[config.mk]
export PLATFORM = ihp-sg13g2
export DESIGN_NAME = countdown_timer
export DESIGN_NICKNAME = d
export VERILOG_FILES = /design/src/rtl/countdown_timer.sv
export SDC_FILE = /design/constraint.sdc
export NUM_CORES = 1
export LEC_CHECK = 0
export ABC_AREA = 1
export BUFFER_PORTS_ARGS = -buffer_cell sg13g2_buf_2
export CORE_ASPECT_RATIO = 0.6
export CORE_MARGIN = 25
export CORE_UTILIZATION = 43
export DETAILED_ROUTE_END_ITERATION = 10
export MAX_ROUTING_LAYER = Metal4
export SLEW_MARGIN = 20
export SYNTH_ARGS = -nofsm -noshare
export SYNTH_HDL_FRONTEND = slang
export SYNTH_SLANG_ARGS = --single-unit
export TNS_END_PERCENT = 50
[constraint.sdc]
create_clock -name CLK -period 2.95 [get_ports CLK]
set_input_delay 0.1475 -clock CLK [delete_from_list [all_inputs] [get_ports CLK]]
set_output_delay 0.1475 -clock CLK [all_outputs]
set_load 0.03 [all_outputs]
[src/rtl/countdown_timer.sv]
// Minutes:seconds countdown timer with centisecond resolution, debounced active-low
// buttons and six active-low seven-segment digits; raises Expired at 00:00.00.
module countdown_timer #(
  parameter int TICK_DIV  = 500000,
  parameter int DB_CYCLES = 500000
) (
  input  logic        CLK,
  input  logic        reset,
  input  logic        start_stop,
  input  logic        hold,
  input  logic        load,
  input  logic [15:0] preset,
  output logic [6:0]  Hex1,
  output logic [6:0]  Hex2,
  output logic [6:0]  Hex3,
  output logic [6:0]  Hex4,
  output logic [6:0]  Hex5,
  output logic [6:0]  Hex6,
  output logic        CLK_ind,
  output logic        Expired,
  output logic        Running
);
  localparam int DBW = (DB_CYCLES > 1) ? $clog2(DB_CYCLES) : 1;
  localparam int TDW = (TICK_DIV > 1) ? $clog2(TICK_DIV) : 1;
  localparam logic [DBW-1:0] DB_LAST   = DBW'(DB_CYCLES - 1);
  localparam logic [TDW-1:0] TICK_LAST = TDW'(TICK_DIV - 1);

  typedef enum logic [1:0] {S_IDLE, S_RUN, S_STOP, S_EXPIRED} state_t;

  function automatic logic [3:0] clamp_digit(input logic [3:0] d, input logic [3:0] max_d);
    return (d > max_d) ? max_d : d;
  endfunction

  function automatic logic [6:0] seg7(input logic [3:0] d);
    case (d)
      4'd0:    return 7'b1000000;
      4'd1:    return 7'b1111001;
      4'd2:    return 7'b0100100;
      4'd3:    return 7'b0110000;
      4'd4:    return 7'b0011001;
      4'd5:    return 7'b0010010;
      4'd6:    return 7'b0000010;
      4'd7:    return 7'b1111000;
      4'd8:    return 7'b0000000;
      4'd9:    return 7'b0010000;
      default: return 7'b1111111;
    endcase
  endfunction

  // Button bit order: [0] start_stop, [1] hold, [2] load
  logic [2:0]     raw_s, sync1_r, sync2_r, db_r;
  logic [1:0]     db_prev_r, ev_r;
  logic [DBW-1:0] db_cnt_r [3];

  state_t         state_r, state_s;
  logic [3:0]     min_t_r, min_o_r, sec_t_r, sec_o_r, cs_t_r, cs_o_r;
  logic [3:0]     min_t_s, min_o_s, sec_t_s, sec_o_s, cs_t_s, cs_o_s;
  logic [TDW-1:0] div_r;
  logic [5:0]     blink_r;
  logic           start_ev_s, load_ev_s, do_load_s, count_en_s, tick_s;
  logic           count_zero_s, last_cs_s;

  assign raw_s        = {load, hold, start_stop};
  assign start_ev_s   = ev_r[0];
  assign load_ev_s    = ev_r[1];
  assign do_load_s    = load_ev_s && (state_r != S_RUN);
  assign count_en_s   = (state_r == S_RUN) && db_r[1];
  assign tick_s       = count_en_s && (div_r == TICK_LAST);
  assign count_zero_s = ({min_t_r, min_o_r, sec_t_r, sec_o_r, cs_t_r, cs_o_r} == 24'h000000);
  assign last_cs_s    = ({min_t_r, min_o_r, sec_t_r, sec_o_r, cs_t_r, cs_o_r} == 24'h000001);

  // Synchronise, debounce and edge-detect the three buttons
  always_ff @(posedge CLK or posedge reset) begin
    if (reset) begin
      sync1_r   <= 3'b111;
      sync2_r   <= 3'b111;
      db_r      <= 3'b111;
      db_prev_r <= 2'b11;
      ev_r      <= 2'b00;
      for (int i = 0; i < 3; i++) db_cnt_r[i] <= {DBW{1'b0}};
    end else begin
      sync1_r   <= raw_s;
      sync2_r   <= sync1_r;
      db_prev_r <= {db_r[2], db_r[0]};
      ev_r      <= db_prev_r & ~{db_r[2], db_r[0]};
      for (int i = 0; i < 3; i++) begin
        if (sync2_r[i] != db_r[i]) begin
          if (db_cnt_r[i] == DB_LAST) begin
            db_r[i]     <= sync2_r[i];
            db_cnt_r[i] <= {DBW{1'b0}};
          end else begin
            db_cnt_r[i] <= db_cnt_r[i] + DBW'(1);
          end
        end else begin
          db_cnt_r[i] <= {DBW{1'b0}};
        end
      end
    end
  end

  // Count minus one centisecond, borrowing through the BCD digits
  always_comb begin
    min_t_s = min_t_r;
    min_o_s = min_o_r;
    sec_t_s = sec_t_r;
    sec_o_s = sec_o_r;
    cs_t_s  = cs_t_r;
    cs_o_s  = cs_o_r;
    if (cs_o_r != 4'd0) begin
      cs_o_s = cs_o_r - 4'd1;
    end else begin
      cs_o_s = 4'd9;
      if (cs_t_r != 4'd0) begin
        cs_t_s = cs_t_r - 4'd1;
      end else begin
        cs_t_s = 4'd9;
        if (sec_o_r != 4'd0) begin
          sec_o_s = sec_o_r - 4'd1;
        end else begin
          sec_o_s = 4'd9;
          if (sec_t_r != 4'd0) begin
            sec_t_s = sec_t_r - 4'd1;
          end else begin
            sec_t_s = 4'd5;
            if (min_o_r != 4'd0) begin
              min_o_s = min_o_r - 4'd1;
            end else begin
              min_o_s = 4'd9;
              min_t_s = min_t_r - 4'd1;
            end
          end
        end
      end
    end
  end

  // Next-state logic; expiry outranks a coincident start_stop press
  always_comb begin
    state_s = state_r;
    case (state_r)
      S_IDLE: begin
        if (do_load_s) state_s = S_IDLE;
        else if (start_ev_s && !count_zero_s) state_s = S_RUN;
        else state_s = S_IDLE;
      end
      S_RUN: begin
        if (tick_s && last_cs_s) state_s = S_EXPIRED;
        else if (start_ev_s) state_s = S_STOP;
        else state_s = S_RUN;
      end
      S_STOP: begin
        if (do_load_s) state_s = S_IDLE;
        else if (start_ev_s) state_s = S_RUN;
        else state_s = S_STOP;
      end
      S_EXPIRED: begin
        if (do_load_s) state_s = S_IDLE;
        else state_s = S_EXPIRED;
      end
      default: state_s = S_IDLE;
    endcase
  end

  // State register with status flags aligned to it
  always_ff @(posedge CLK or posedge reset) begin
    if (reset) begin
      state_r <= S_IDLE;
      Running <= 1'b0;
      Expired <= 1'b0;
    end else begin
      state_r <= state_s;
      Running <= (state_s == S_RUN);
      Expired <= (state_s == S_EXPIRED);
    end
  end

  // Count, tick divider and blink; divider holds its phase while not counting
  always_ff @(posedge CLK or posedge reset) begin
    if (reset) begin
      {min_t_r, min_o_r, sec_t_r, sec_o_r, cs_t_r, cs_o_r} <= 24'h000000;
      div_r   <= {TDW{1'b0}};
      blink_r <= 6'd0;
      CLK_ind <= 1'b0;
    end else if (do_load_s) begin
      min_t_r <= clamp_digit(preset[15:12], 4'd9);
      min_o_r <= clamp_digit(preset[11:8], 4'd9);
      sec_t_r <= clamp_digit(preset[7:4], 4'd5);
      sec_o_r <= clamp_digit(preset[3:0], 4'd9);
      cs_t_r  <= 4'd0;
      cs_o_r  <= 4'd0;
      div_r   <= {TDW{1'b0}};
      blink_r <= 6'd0;
      CLK_ind <= 1'b0;
    end else if (tick_s) begin
      {min_t_r, min_o_r, sec_t_r, sec_o_r, cs_t_r, cs_o_r} <=
        {min_t_s, min_o_s, sec_t_s, sec_o_s, cs_t_s, cs_o_s};
      div_r <= {TDW{1'b0}};
      if (last_cs_s) begin
        blink_r <= 6'd0;
        CLK_ind <= 1'b0;
      end else if (blink_r == 6'd49) begin
        blink_r <= 6'd0;
        CLK_ind <= ~CLK_ind;
      end else begin
        blink_r <= blink_r + 6'd1;
      end
    end else if (count_en_s) begin
      div_r <= div_r + TDW'(1);
    end else begin
      div_r <= div_r;
    end
  end

  assign Hex1 = seg7(min_t_r);
  assign Hex2 = seg7(min_o_r);
  assign Hex3 = seg7(sec_t_r);
  assign Hex4 = seg7(sec_o_r);
  assign Hex5 = seg7(cs_t_r);
  assign Hex6 = seg7(cs_o_r);
endmodule
==> flow_summary.yaml, run 1 <==
status:
  run_status: "finished with violations"
  failing_checks: "max-fanout violations"
cells_and_area:
  post-route-cell-area_sq_um: 14000
  final_layout_size_suffix_gt1_share_pct: 14.3
  final_nets: 980
  most_common_library_cell_in_the_layout_ignoring_fill_and_taps: "nor2_1"
  layout.cells.most_common_list: "nor2_1 (147), inv_1 (135), dfrbpq_1 (124), nand2_1 (101), buf_2 (66)"
  postLayoutCoreUtil_pct: 52.8
  area_delta_synth_final_pct: 19.2
  number_of_diodes_added_for_antenna_fixing: 0
detailed_routing:
  num_vias: 5582
  sum_of_routed_wire_length_over_all_layers_um: 20700
  detail_route.wl_per_cell_um: 21.6
  firstDrtPassIters: 4
  drt_drc_violations_left: 0
  vias_per_cell: 5.81
  ant_nets: 0
  detailedRoute.firstIterationViolations: 220
timing:
  final-max-slew-violation-count: 0
  timing.final.crit_period_ns: 1.95
  finalSetupTns_ns: 0
  timing.fmax_mhz: 512
  slew_headroom_pct: 90.5
  layout_worst_path_cycle_share_pct: 66.2
  unrepaired_setup_endpoints_after_global_routing: "false"
  final_hold_viol_count: 0
  finalSetupViolations: 0
  final.setup_skew_ns: 0.00740
  max_slew.worst_pin.slew_ns: 0.239
  drv_fanout: 1
  final_setup_margin_ns: 0.999
die:
  floorplan.rows: 33
  io_pins: 66
  die_boundary_height_um: 178
  taps: 0
  die_w_um: 264
  start_util_pct: 44.3
  floorplan.core_area_sq_um: 26600
  die_outline_area_sq_um: 47000
grt:
  grt_max_degree: 17
  number_of_global_route_vias_before_repair: 5972
  grt_antenna_before_repair: 0
  grt_overflow_total: 0
  grt_first_pass_wirelength_um: 34400
  grt_usage_pct: 8.46
synth:
  commonest_register_cell_after_synthesis: "dfrbpq_1"
  post-synth-top-area-fraction_pct: 51.6
  synthesis.area_per_instance_sq_um: 14.3
  synth_compound_gate_area_share_pct: 8.72
  mappedNetlistArea_sq_um: 11800
  post_synth_and_or_nand_nor_area_fraction_pct: 31.2
  synthDominantAreaCellType: "dfrbpq_1"
  post_synth_mux_area_share_pct: 0.771
  synth_fp_nets: 844
  netlist_instances: 823
  ys_warn_count: 1
  synth_area_leaders: "dfrbpq_1 (52%), nor2_1 (9.1%), nand2_1 (6.2%), inv_1 (6.1%), nor3_1 (4.9%)"
  yosys_register_bits: 124
  synth.lib_cells_used.distinct: 29
  synth-xor-area-share_pct: 0.493
  dominant_combinational_cell_family_by_area_after_synthesis: "simple AND/OR/NAND/NOR gates"
  synth-seq-area-share_pct: 51.6
min_path:
  hp-class: "input pin to flop"
flow_run:
  max_cap_viol_count: 0
power_and_ir_drop:
  report.power.total_mw: 4.57
  irDropWorstVdd_v: 0.00478
  power_per_cell_area_nw_per_um2: 326
  static-leakage-power_nw: 868
cts:
  clock_latency_ns: 0.36
  cts_made_buffers: 49
  cts_buffer_depth: 3
  cts.sinks: 124
  cts_root_buffer: "buf_8"
  cts_hold_buffers: 3
  cts.htree.levels: 5
  clkTransAtPathRegs_ns: 0.02
  cts-resized-gates: 0
  cts_tree: "done"
  post-cts-setup-buffers: 0
setup_path:
  critPathRequiredTime_ns: 3.19
  worstSetupStartpointType: "flop"
  critical_path.max_fanout: 8
  critical_path.most_common_cell: "nor2_2"
  cpMaxStageDelayCell: "dfrbpq_1"
  worst-setup-path-type: "flop to flop"
  critical-path-max-stage-delay_ns: 0.22
  critPathCaptureType: "flop"
  worstPathArrival_ns: 2.19
  sequence_of_cells_on_the_critical_path: "nand4_1, nor3_1, nor2b_2, nor2_2, nor2_2, nand2_2, nor2_2, nand2_2, nor2_2, mux2_1"
placed_design:
  detailed_place_hpwl_um: 15800
  routability_congestion_estimate: 0.630
  port-buffer-count: 65
  dpl_cell_area_sq_um: 12500
  post_place_worst_slack_ns: 1.01
-- Yosys cell counts, types with 2 or more instances --
cell type	count
nor3_1	64
nand3_1	42
nor2b_1	16
and2_1	5
nand4_1	16
dfrbpq_1	124
nor2b_2	2
mux2_1	5
and3_1	3
nand2_1	101
nor3_2	7
a21oi_1	33
inv_1	131
o21ai_1	62
nand3b_1	5
a21o_1	5
nand2_2	4
buf_1	10
buf_8	2
a22oi_1	8
nor2_2	7
xnor2_1	4
nor4_1	6
nand2b_1	10
nor2_1	147
-- through the flow --
stage / hold WS, ns / instances
3_5_place_dp: 0.184 / 905
4_1_cts: 0.0348 / 961
6_report: 0.0631 / 961
2_1_floorplan: 0.184 / 823
3_3_place_gp: 0.184 / 905
5_1_grt: 0.0451 / 961
-- critical path, delay by kind of cell, from the launching register on --
family / cells / cell delay [ns]
muxes: 1 / 0.19
DFF: 1 / 0.22
and+or+nand+nor: 9 / 1.42
-- path summary, 6_finish.rpt --
| check | slack [ns] | from | end | cells past startpoint |
|---|---|---|---|---|
| max | 1.0 | div_r[0] | min_t_r[0] | 10 |
| min | 0.06 | preset[5] | sec_t_r[1] | 4 |
| max reg2reg | 1.0 | div_r[0] | min_t_r[0] | 10 |
| min reg2reg | 0.19 | sync1_r[2] | sync2_r[2] | 0 |
| max in group asynchronous | 1.90 | reset | db_cnt_r[31] | 6 |
| min in group asynchronous | 0.09 | reset | div_r[1] | 2 |
-- cell families (layout without fill, tap and decap cells) --
group                     Yosys count  in the layout
and+or+nand+nor                   437            437
AOI/OAI and AO/OA                 109            109
muxes                               5              5
buffers and inverters             144            282
DFF                               124            124
xor gates and xnor gates            4              4
-- layout make-up --
type                       instances  area (sq um)
fill                            1493         12600
sequential                       124          6070
multi-input combinational        555          4850
clock buffer                      49          1500
timing repair buffer              97           851
inverter                         132           724
clock inverter                     4          21.8
-- report_power, final --
part	internal (mW)	switching (mW)
clock	1.61	0.625
combinational	0.0237	0.0471
sequential	2.26	0.00538
-- sequential cells by signal (all words and copies together), names as in the netlist --
signal,cells
min_t_r,4
sync2_r,3
cs_o_r,4
cs_t_r,4
sync1_r,3
ev_r,2
db_r,3
Running,1
Expired,1
state_r,2
div_r,19
db_cnt_r,57
CLK_ind,1
db_prev_r,2
blink_r,6
sec_t_r,4
min_o_r,4
sec_o_r,4
-- layer usage --
layer   wire length (um)  part of all wire (%)  GRT usage [%]
Metal4                88                  0.42              0
Metal2             10100                    49           13.1
Metal5                 0                     0              -
Metal3             10600                    51           11.4
Power figures use the tool's default switching activity.
==> run 2: changes to the inputs <==
==> constraint.sdc (replaced) <==
create_clock -name CLK -period 1.9 [get_ports CLK]
set_input_delay 0.095 -clock CLK [delete_from_list [all_inputs] [get_ports CLK]]
set_output_delay 0.095 -clock CLK [all_outputs]
set_load 0.03 [all_outputs]
==> run 2 against run 1 <==
Net effect:
- the flow still finishes with violations (max-fanout violations)
- highest routed layer unchanged
- power grew 56%
- cell area up 1.9%
- clock skew is essentially flat
- critical endpoint is now db_cnt_r[18]
- largest power group unchanged
- setup slack got worse by 0.85 ns
==> flow_summary.yaml, run 2 (synthesized netlist as in run 1, its figures left out) <==
timing:
  slew_headroom_pct: 87.9
  timing.fmax_mhz: 572
  timing.final.crit_period_ns: 1.75
  final.setup_skew_ns: 0.00741
  final-max-slew-violation-count: 0
  final_hold_viol_count: 0
  unrepaired_setup_endpoints_after_global_routing: "true"
  drv_fanout: 1
  max_slew.worst_pin.slew_ns: 0.303
  finalSetupViolations: 0
  finalSetupTns_ns: 0
  layout_worst_path_cycle_share_pct: 91.9
status:
  run_status: "finished with violations"
  failing_checks: "max-fanout violations"
power_and_ir_drop:
  power_per_cell_area_nw_per_um2: 498
  p_switching_mw: 1.07
  power.clock.fraction_pct: 48.8
  irDropWorstVdd_v: 0.0115
  seqPwrFrac_pct: 49.5
  report.power.total_mw: 7.12
  static-leakage-power_nw: 851
  comb_power_share_pct: 1.7
  cell_internal_pwr_mw: 6.06
  p_sw_share_pct: 15.0
cts:
  clkTransAtPathRegs_ns: 0.03
  cts_made_buffers: 49
  cts.htree.levels: 5
  cts_buffer_depth: 3
  cts_tree: "done"
  cts_root_buffer: "buf_8"
  clock_latency_ns: 0.37
  cts.sinks: 124
detailed_routing:
  firstDrtPassIters: 4
  detailedRoute.firstIterationViolations: 253
  dr_wl_metal4_um: 280
  ant_nets: 0
  drt_drc_violations_left: 0
  vias_per_cell: 5.87
  sum_of_routed_wire_length_over_all_layers_um: 21900
  routed_wire_length_on_metal3_um: 10900
  routedLengthmetal2_um: 10700
  detail_route.wl_per_cell_um: 22.3
  num_vias: 5778
grt:
  number_of_global_route_vias_before_repair: 6026
  grt_antenna_before_repair: 0
  grt_usage_pct: 8.68
  grt_first_pass_wirelength_um: 35300
  grt_overflow_total: 0
  grt_max_degree: 17
setup_path:
  critical_path.most_common_cell: "nor3_2"
  worst-setup-path-type: "flop to flop"
  r2r-start: "db_cnt_r[0]"
  cpMaxStageDelayCell: "nand4_1"
  worstPathArrival_ns: 1.99
  sequence_of_cells_on_the_critical_path: "nand3_1, nor3_2, nand4_1, nor3_2, nand4_1, nor3_2, nand3_1, nand2b_1, nor2b_1"
  critical_path.max_fanout: 6
  path_buf_inv: 0
  critical-path-max-stage-delay_ns: 0.23
  critical_path.reg2reg.endpoint: "db_cnt_r[18]"
  worstSetupStartpointType: "flop"
  critical-path-top-delay-family: "simple AND/OR/NAND/NOR gates"
  reg2reg_depth: 9
  critPathCaptureType: "flop"
  r2r_setup_slack_ns: 0.15
  critPathRequiredTime_ns: 2.14
  startpoint: "db_cnt_r[0]"
die:
  io_pins: 66
  taps: 0
  die_outline_area_sq_um: 47000
  die_w_um: 264
  floorplan.core_area_sq_um: 26600
  floorplan.rows: 33
  die_boundary_height_um: 178
  start_util_pct: 44.3
cells_and_area:
  final_nets: 1003
  multi_input_area_sq_um: 4900
  largest_register_ffs: 57
  layout.cells.most_common_list: "nor2_1 (144), inv_1 (134), dfrbpq_1 (124), nand2_1 (99), buf_2 (65)"
  post-route-cell-area_sq_um: 14300
  top_regs: "db_cnt_r: 57 flops, div_r: 19 flops, blink_r: 6 flops"
  layout.area.seq_sq_um: 6070
  postLayoutCoreUtil_pct: 53.8
  number_of_diodes_added_for_antenna_fixing: 0
  instances_no_fill: 984
  final_layout_size_suffix_gt1_share_pct: 14.9
  area_delta_synth_final_pct: 21.5
  fill_cells: 1495
  most_common_library_cell_in_the_layout_ignoring_fill_and_taps: "nor2_1"
  top_register: "db_cnt_r"
min_path:
  worst_hold_path.endpoint: "sec_o_r[0]"
  holdCritStartpoint: "preset[0]"
  hp-class: "input pin to flop"
  whs_path_depth: 4
placed_design:
  placed_cells_incl_taps: 911
  dpl_cell_area_sq_um: 12500
  routability_congestion_estimate: 0.630
  port-buffer-count: 65
  detailed_place_hpwl_um: 16400
flow_run:
  max_cap_viol_count: 0
-- run 2: metrics by stage --
| stage | worst slack [ns] | hold slack, ns |
|---|---|---|
| 2_1_floorplan | 0.211 | 0.146 |
| 3_3_place_gp | 0.0976 | 0.185 |
| 3_5_place_dp | 0.0700 | 0.184 |
| 4_1_cts | 0.0311 | 0.00706 |
| 5_1_grt | -0.0377 | 0.00304 |
| 6_report | 0.153 | 0.0289 |
-- run 2: area by class of cell --
class                      instances  area share [%]
clock buffer                      49            10.5
multi-input combinational        555            34.2
inverter                         132            5.07
timing repair buffer             120            7.55
sequential                       124            42.5
clock inverter                     4           0.152
-- run 2: repair_timing --
item	4_1_cts	5_1_grt
setup endpoints to repair	0	18
setup buffers	0	10
hold buffers	8	2
endpoints found under the hold margin	9	2
gates resized for setup	0	10
-- run 2: metal layers --
metal   vias to the layer above  global-route usage [%]  part of all wire, %
Metal2                     2626                    13.8                   49
Metal1                     3081                       -                    -
Metal4                        0                       0                  1.3
Metal3                       71                    11.4                   50
Metal5                        -                       -                    0
-- run 2: how the worst max path moves through the flow --
| stage | cells after the start | to | slack (ns) |
|---|---|---|---|
| 2_1_floorplan | 14 | min_t_r[0] | 0.21 |
| 3_3_place_gp | 14 | div_r[18] | 0.1 |
| 3_5_place_dp | 14 | div_r[18] | 0.07 |
| 4_1_cts | 14 | div_r[18] | 0.03 |
| 5_1_grt | 9 | CLK_ind | -0.04 |
| 6_report | 9 | db_cnt_r[18] | 0.15 |
-- run 2: power groups by stage --
stage	clock network [mW]	logic [mW]	registers (mW)
detailed placement	0	0.107	3.55
floorplan	0	0.0622	3.55
CTS	3.51	0.118	3.52
global placement	0	0.108	3.55
global route	3.66	0.133	3.53
finish	3.48	0.119	3.52
-- run 2: worst register-to-register path: stages (launching register included) --
cell	delay, ns
dfrbpq_1	0.21
nand3_1	0.16
nor3_2	0.16
nand4_1	0.23
nor3_2	0.17
nand4_1	0.20
nor3_2	0.21
nand3_1	0.14
nand2b_1	0.06
nor2b_1	0.09
==> run 3: changes to the inputs <==
--- a/config.mk
+++ b/config.mk
@@ -11,6 +11,7 @@
 export CORE_MARGIN = 25
 export CORE_UTILIZATION = 43
 export DETAILED_ROUTE_END_ITERATION = 10
+export HOLD_SLACK_MARGIN = 0.08
 export MAX_ROUTING_LAYER = Metal4
 export SLEW_MARGIN = 20
 export SYNTH_ARGS = -nofsm -noshare
==> run 3 against run 2 <==
Net effect:
- the flow still finishes with violations (max-fanout violations)
- final cell count increased by 1.9%
- non-clock buffer count increased by 19
- via count increased by 1.9%
- largest cell class unchanged
==> flow_summary.yaml, run 3 (synthesized netlist as in run 1, its figures left out) <==
status:
  run_status: "finished with violations"
  failing_checks: "max-fanout violations"
cells_and_area:
  instances_no_fill: 1003
  postLayoutCoreUtil_pct: 54.9
  largest_register_ffs: 57
  area_delta_synth_final_pct: 24.0
  final_nets: 1022
  top_register: "db_cnt_r"
  layout.cells.most_common_list: "nor2_1 (144), inv_1 (134), dfrbpq_1 (124), nand2_1 (99), buf_2 (66)"
  post-route-cell-area_sq_um: 14600
  most_common_library_cell_in_the_layout_ignoring_fill_and_taps: "nor2_1"
  final_layout_size_suffix_gt1_share_pct: 14.8
  number_of_diodes_added_for_antenna_fixing: 0
  top_regs: "db_cnt_r: 57 flops, div_r: 19 flops, blink_r: 6 flops"
grt:
  grt_max_degree: 17
  grt_overflow_total: 0
  grt_first_pass_wirelength_um: 36100
  grt_usage_pct: 8.89
  number_of_global_route_vias_before_repair: 6121
  grt_antenna_before_repair: 0
placed_design:
  routability_congestion_estimate: 0.630
  detailed_place_hpwl_um: 16400
  port-buffer-count: 65
  dpl_cell_area_sq_um: 12500
  placed_cells_incl_taps: 911
setup_path:
  cp.depth: 11
  worstSetupStartpointType: "flop"
  critPathRequiredTime_ns: 2.13
  path_buf_inv: 5
  sequence_of_cells_on_the_critical_path: "inv_4, nand2_2, inv_1, nor2_2, buf_2, buf_1, nand2b_1, o21ai_1, dlygate4sd3_1, nand2_1, o21ai_1"
  r2r_setup_slack_ns: 0.11
  r2r-start: "state_r[1]"
  worstSetupEndpoint: "min_t_r[1]"
  critical_path.most_common_cell: "o21ai_1"
  critical-path-max-stage-delay_ns: 0.41
  reg2reg_depth: 11
  critical_path.reg2reg.endpoint: "min_t_r[1]"
  startpoint: "state_r[1]"
  critical-path-top-delay-family: "buffers and inverters"
  critical_path.max_fanout: 8
  worst-setup-path-type: "flop to flop"
  worstPathArrival_ns: 2.02
  critPathCaptureType: "flop"
  cpMaxStageDelayCell: "dlygate4sd3_1"
die:
  start_util_pct: 44.3
  taps: 0
  die_outline_area_sq_um: 47000
  floorplan.rows: 33
  floorplan.core_area_sq_um: 26600
  die_w_um: 264
  io_pins: 66
  die_boundary_height_um: 178
detailed_routing:
  ant_nets: 0
  num_vias: 5889
  detail_route.wl_per_cell_um: 22.4
  detailedRoute.firstIterationViolations: 253
  drt_drc_violations_left: 0
  firstDrtPassIters: 5
  vias_per_cell: 5.87
  sum_of_routed_wire_length_over_all_layers_um: 22500
min_path:
  hp-class: "input pin to flop"
cts:
  cts.sinks: 124
  cts_made_buffers: 49
  cts.htree.levels: 5
  cts_root_buffer: "buf_8"
  cts_tree: "done"
  clkTransAtPathRegs_ns: 0.02
  clock_latency_ns: 0.36
  cts_buffer_depth: 3
timing:
  final-max-slew-violation-count: 0
  slew_headroom_pct: 87.9
  final.setup_skew_ns: 0.00659
  finalSetupViolations: 0
  unrepaired_setup_endpoints_after_global_routing: "true"
  final_hold_viol_count: 0
  max_slew.worst_pin.slew_ns: 0.304
  timing.final.crit_period_ns: 1.79
  layout_worst_path_cycle_share_pct: 94.0
  drv_fanout: 1
  timing.fmax_mhz: 560
  finalHoldWorstSlack_ns: 0.0979
power_and_ir_drop:
  static-leakage-power_nw: 837
  irDropWorstVdd_v: 0.0115
  power_per_cell_area_nw_per_um2: 489
flow_run:
  max_cap_viol_count: 0
[run 3: worst register-to-register path, stage delays in order (launching register included)]
cell,delay (ns)
dfrbpq_1,0.19
inv_4,0.04
nand2_2,0.04
inv_1,0.06
nor2_2,0.19
buf_2,0.20
buf_1,0.14
nand2b_1,0.12
o21ai_1,0.13
dlygate4sd3_1,0.41
nand2_1,0.08
o21ai_1,0.06
[run 3: how the worst min path moves through the flow]
stage               cells after the start  slack, ns         end        from
floorplan                               1       0.15  sync1_r[0]  start_stop
global placement                        0       0.18  sync2_r[2]  sync1_r[2]
detailed placement                      0       0.18  sync2_r[2]  sync1_r[2]
CTS                                     4       0.09  min_o_r[3]  preset[11]
global route                            4       0.09  min_o_r[3]  preset[11]
finish                                  4        0.1  min_o_r[3]  preset[11]
[run 3: repair_timing]
action,CTS,global route
endpoints found under the hold margin,18,0
gates resized for setup,0,11
endpoints found under the setup margin,0,20
hold buffers,27,0
setup buffers,0,13
[run 3: where the power goes]
group	switching (mW)	total (mW)	internal (mW)
clock	0.978	3.47	2.50
sequential	0.00887	3.52	3.52
combinational	0.0767	0.132	0.0552
[run 3: metrics by stage]
stage          power, mW  TNS, ns  setup WS (ns)
2_1_floorplan       3.61        0          0.211
3_3_place_gp        3.66        0         0.0976
3_5_place_dp        3.66        0         0.0700
4_1_cts             7.17        0         0.0311
5_1_grt             7.33  -0.0817        -0.0367
6_report            7.13        0          0.115
[run 3: layout make-up]
| class | instances | area, sq um |
|---|---|---|
| flip-flops and latches | 124 | 6070 |
| inverters | 132 | 726 |
| clock inverters | 4 | 21.8 |
| repair buffers | 139 | 1370 |
| clock buffers | 49 | 1500 |
| fillers | 1477 | 12000 |
| multi-input cells | 555 | 4900 |
[run 3: routing by layer]
metal / vias up / GRT usage (%) / wire (um)
Metal5: - / - / 0
Metal4: 0 / 0 / 451
Metal3: 83 / 11.5 / 11100
Metal2: 2682 / 14.4 / 10900
Metal1: 3124 / - / -
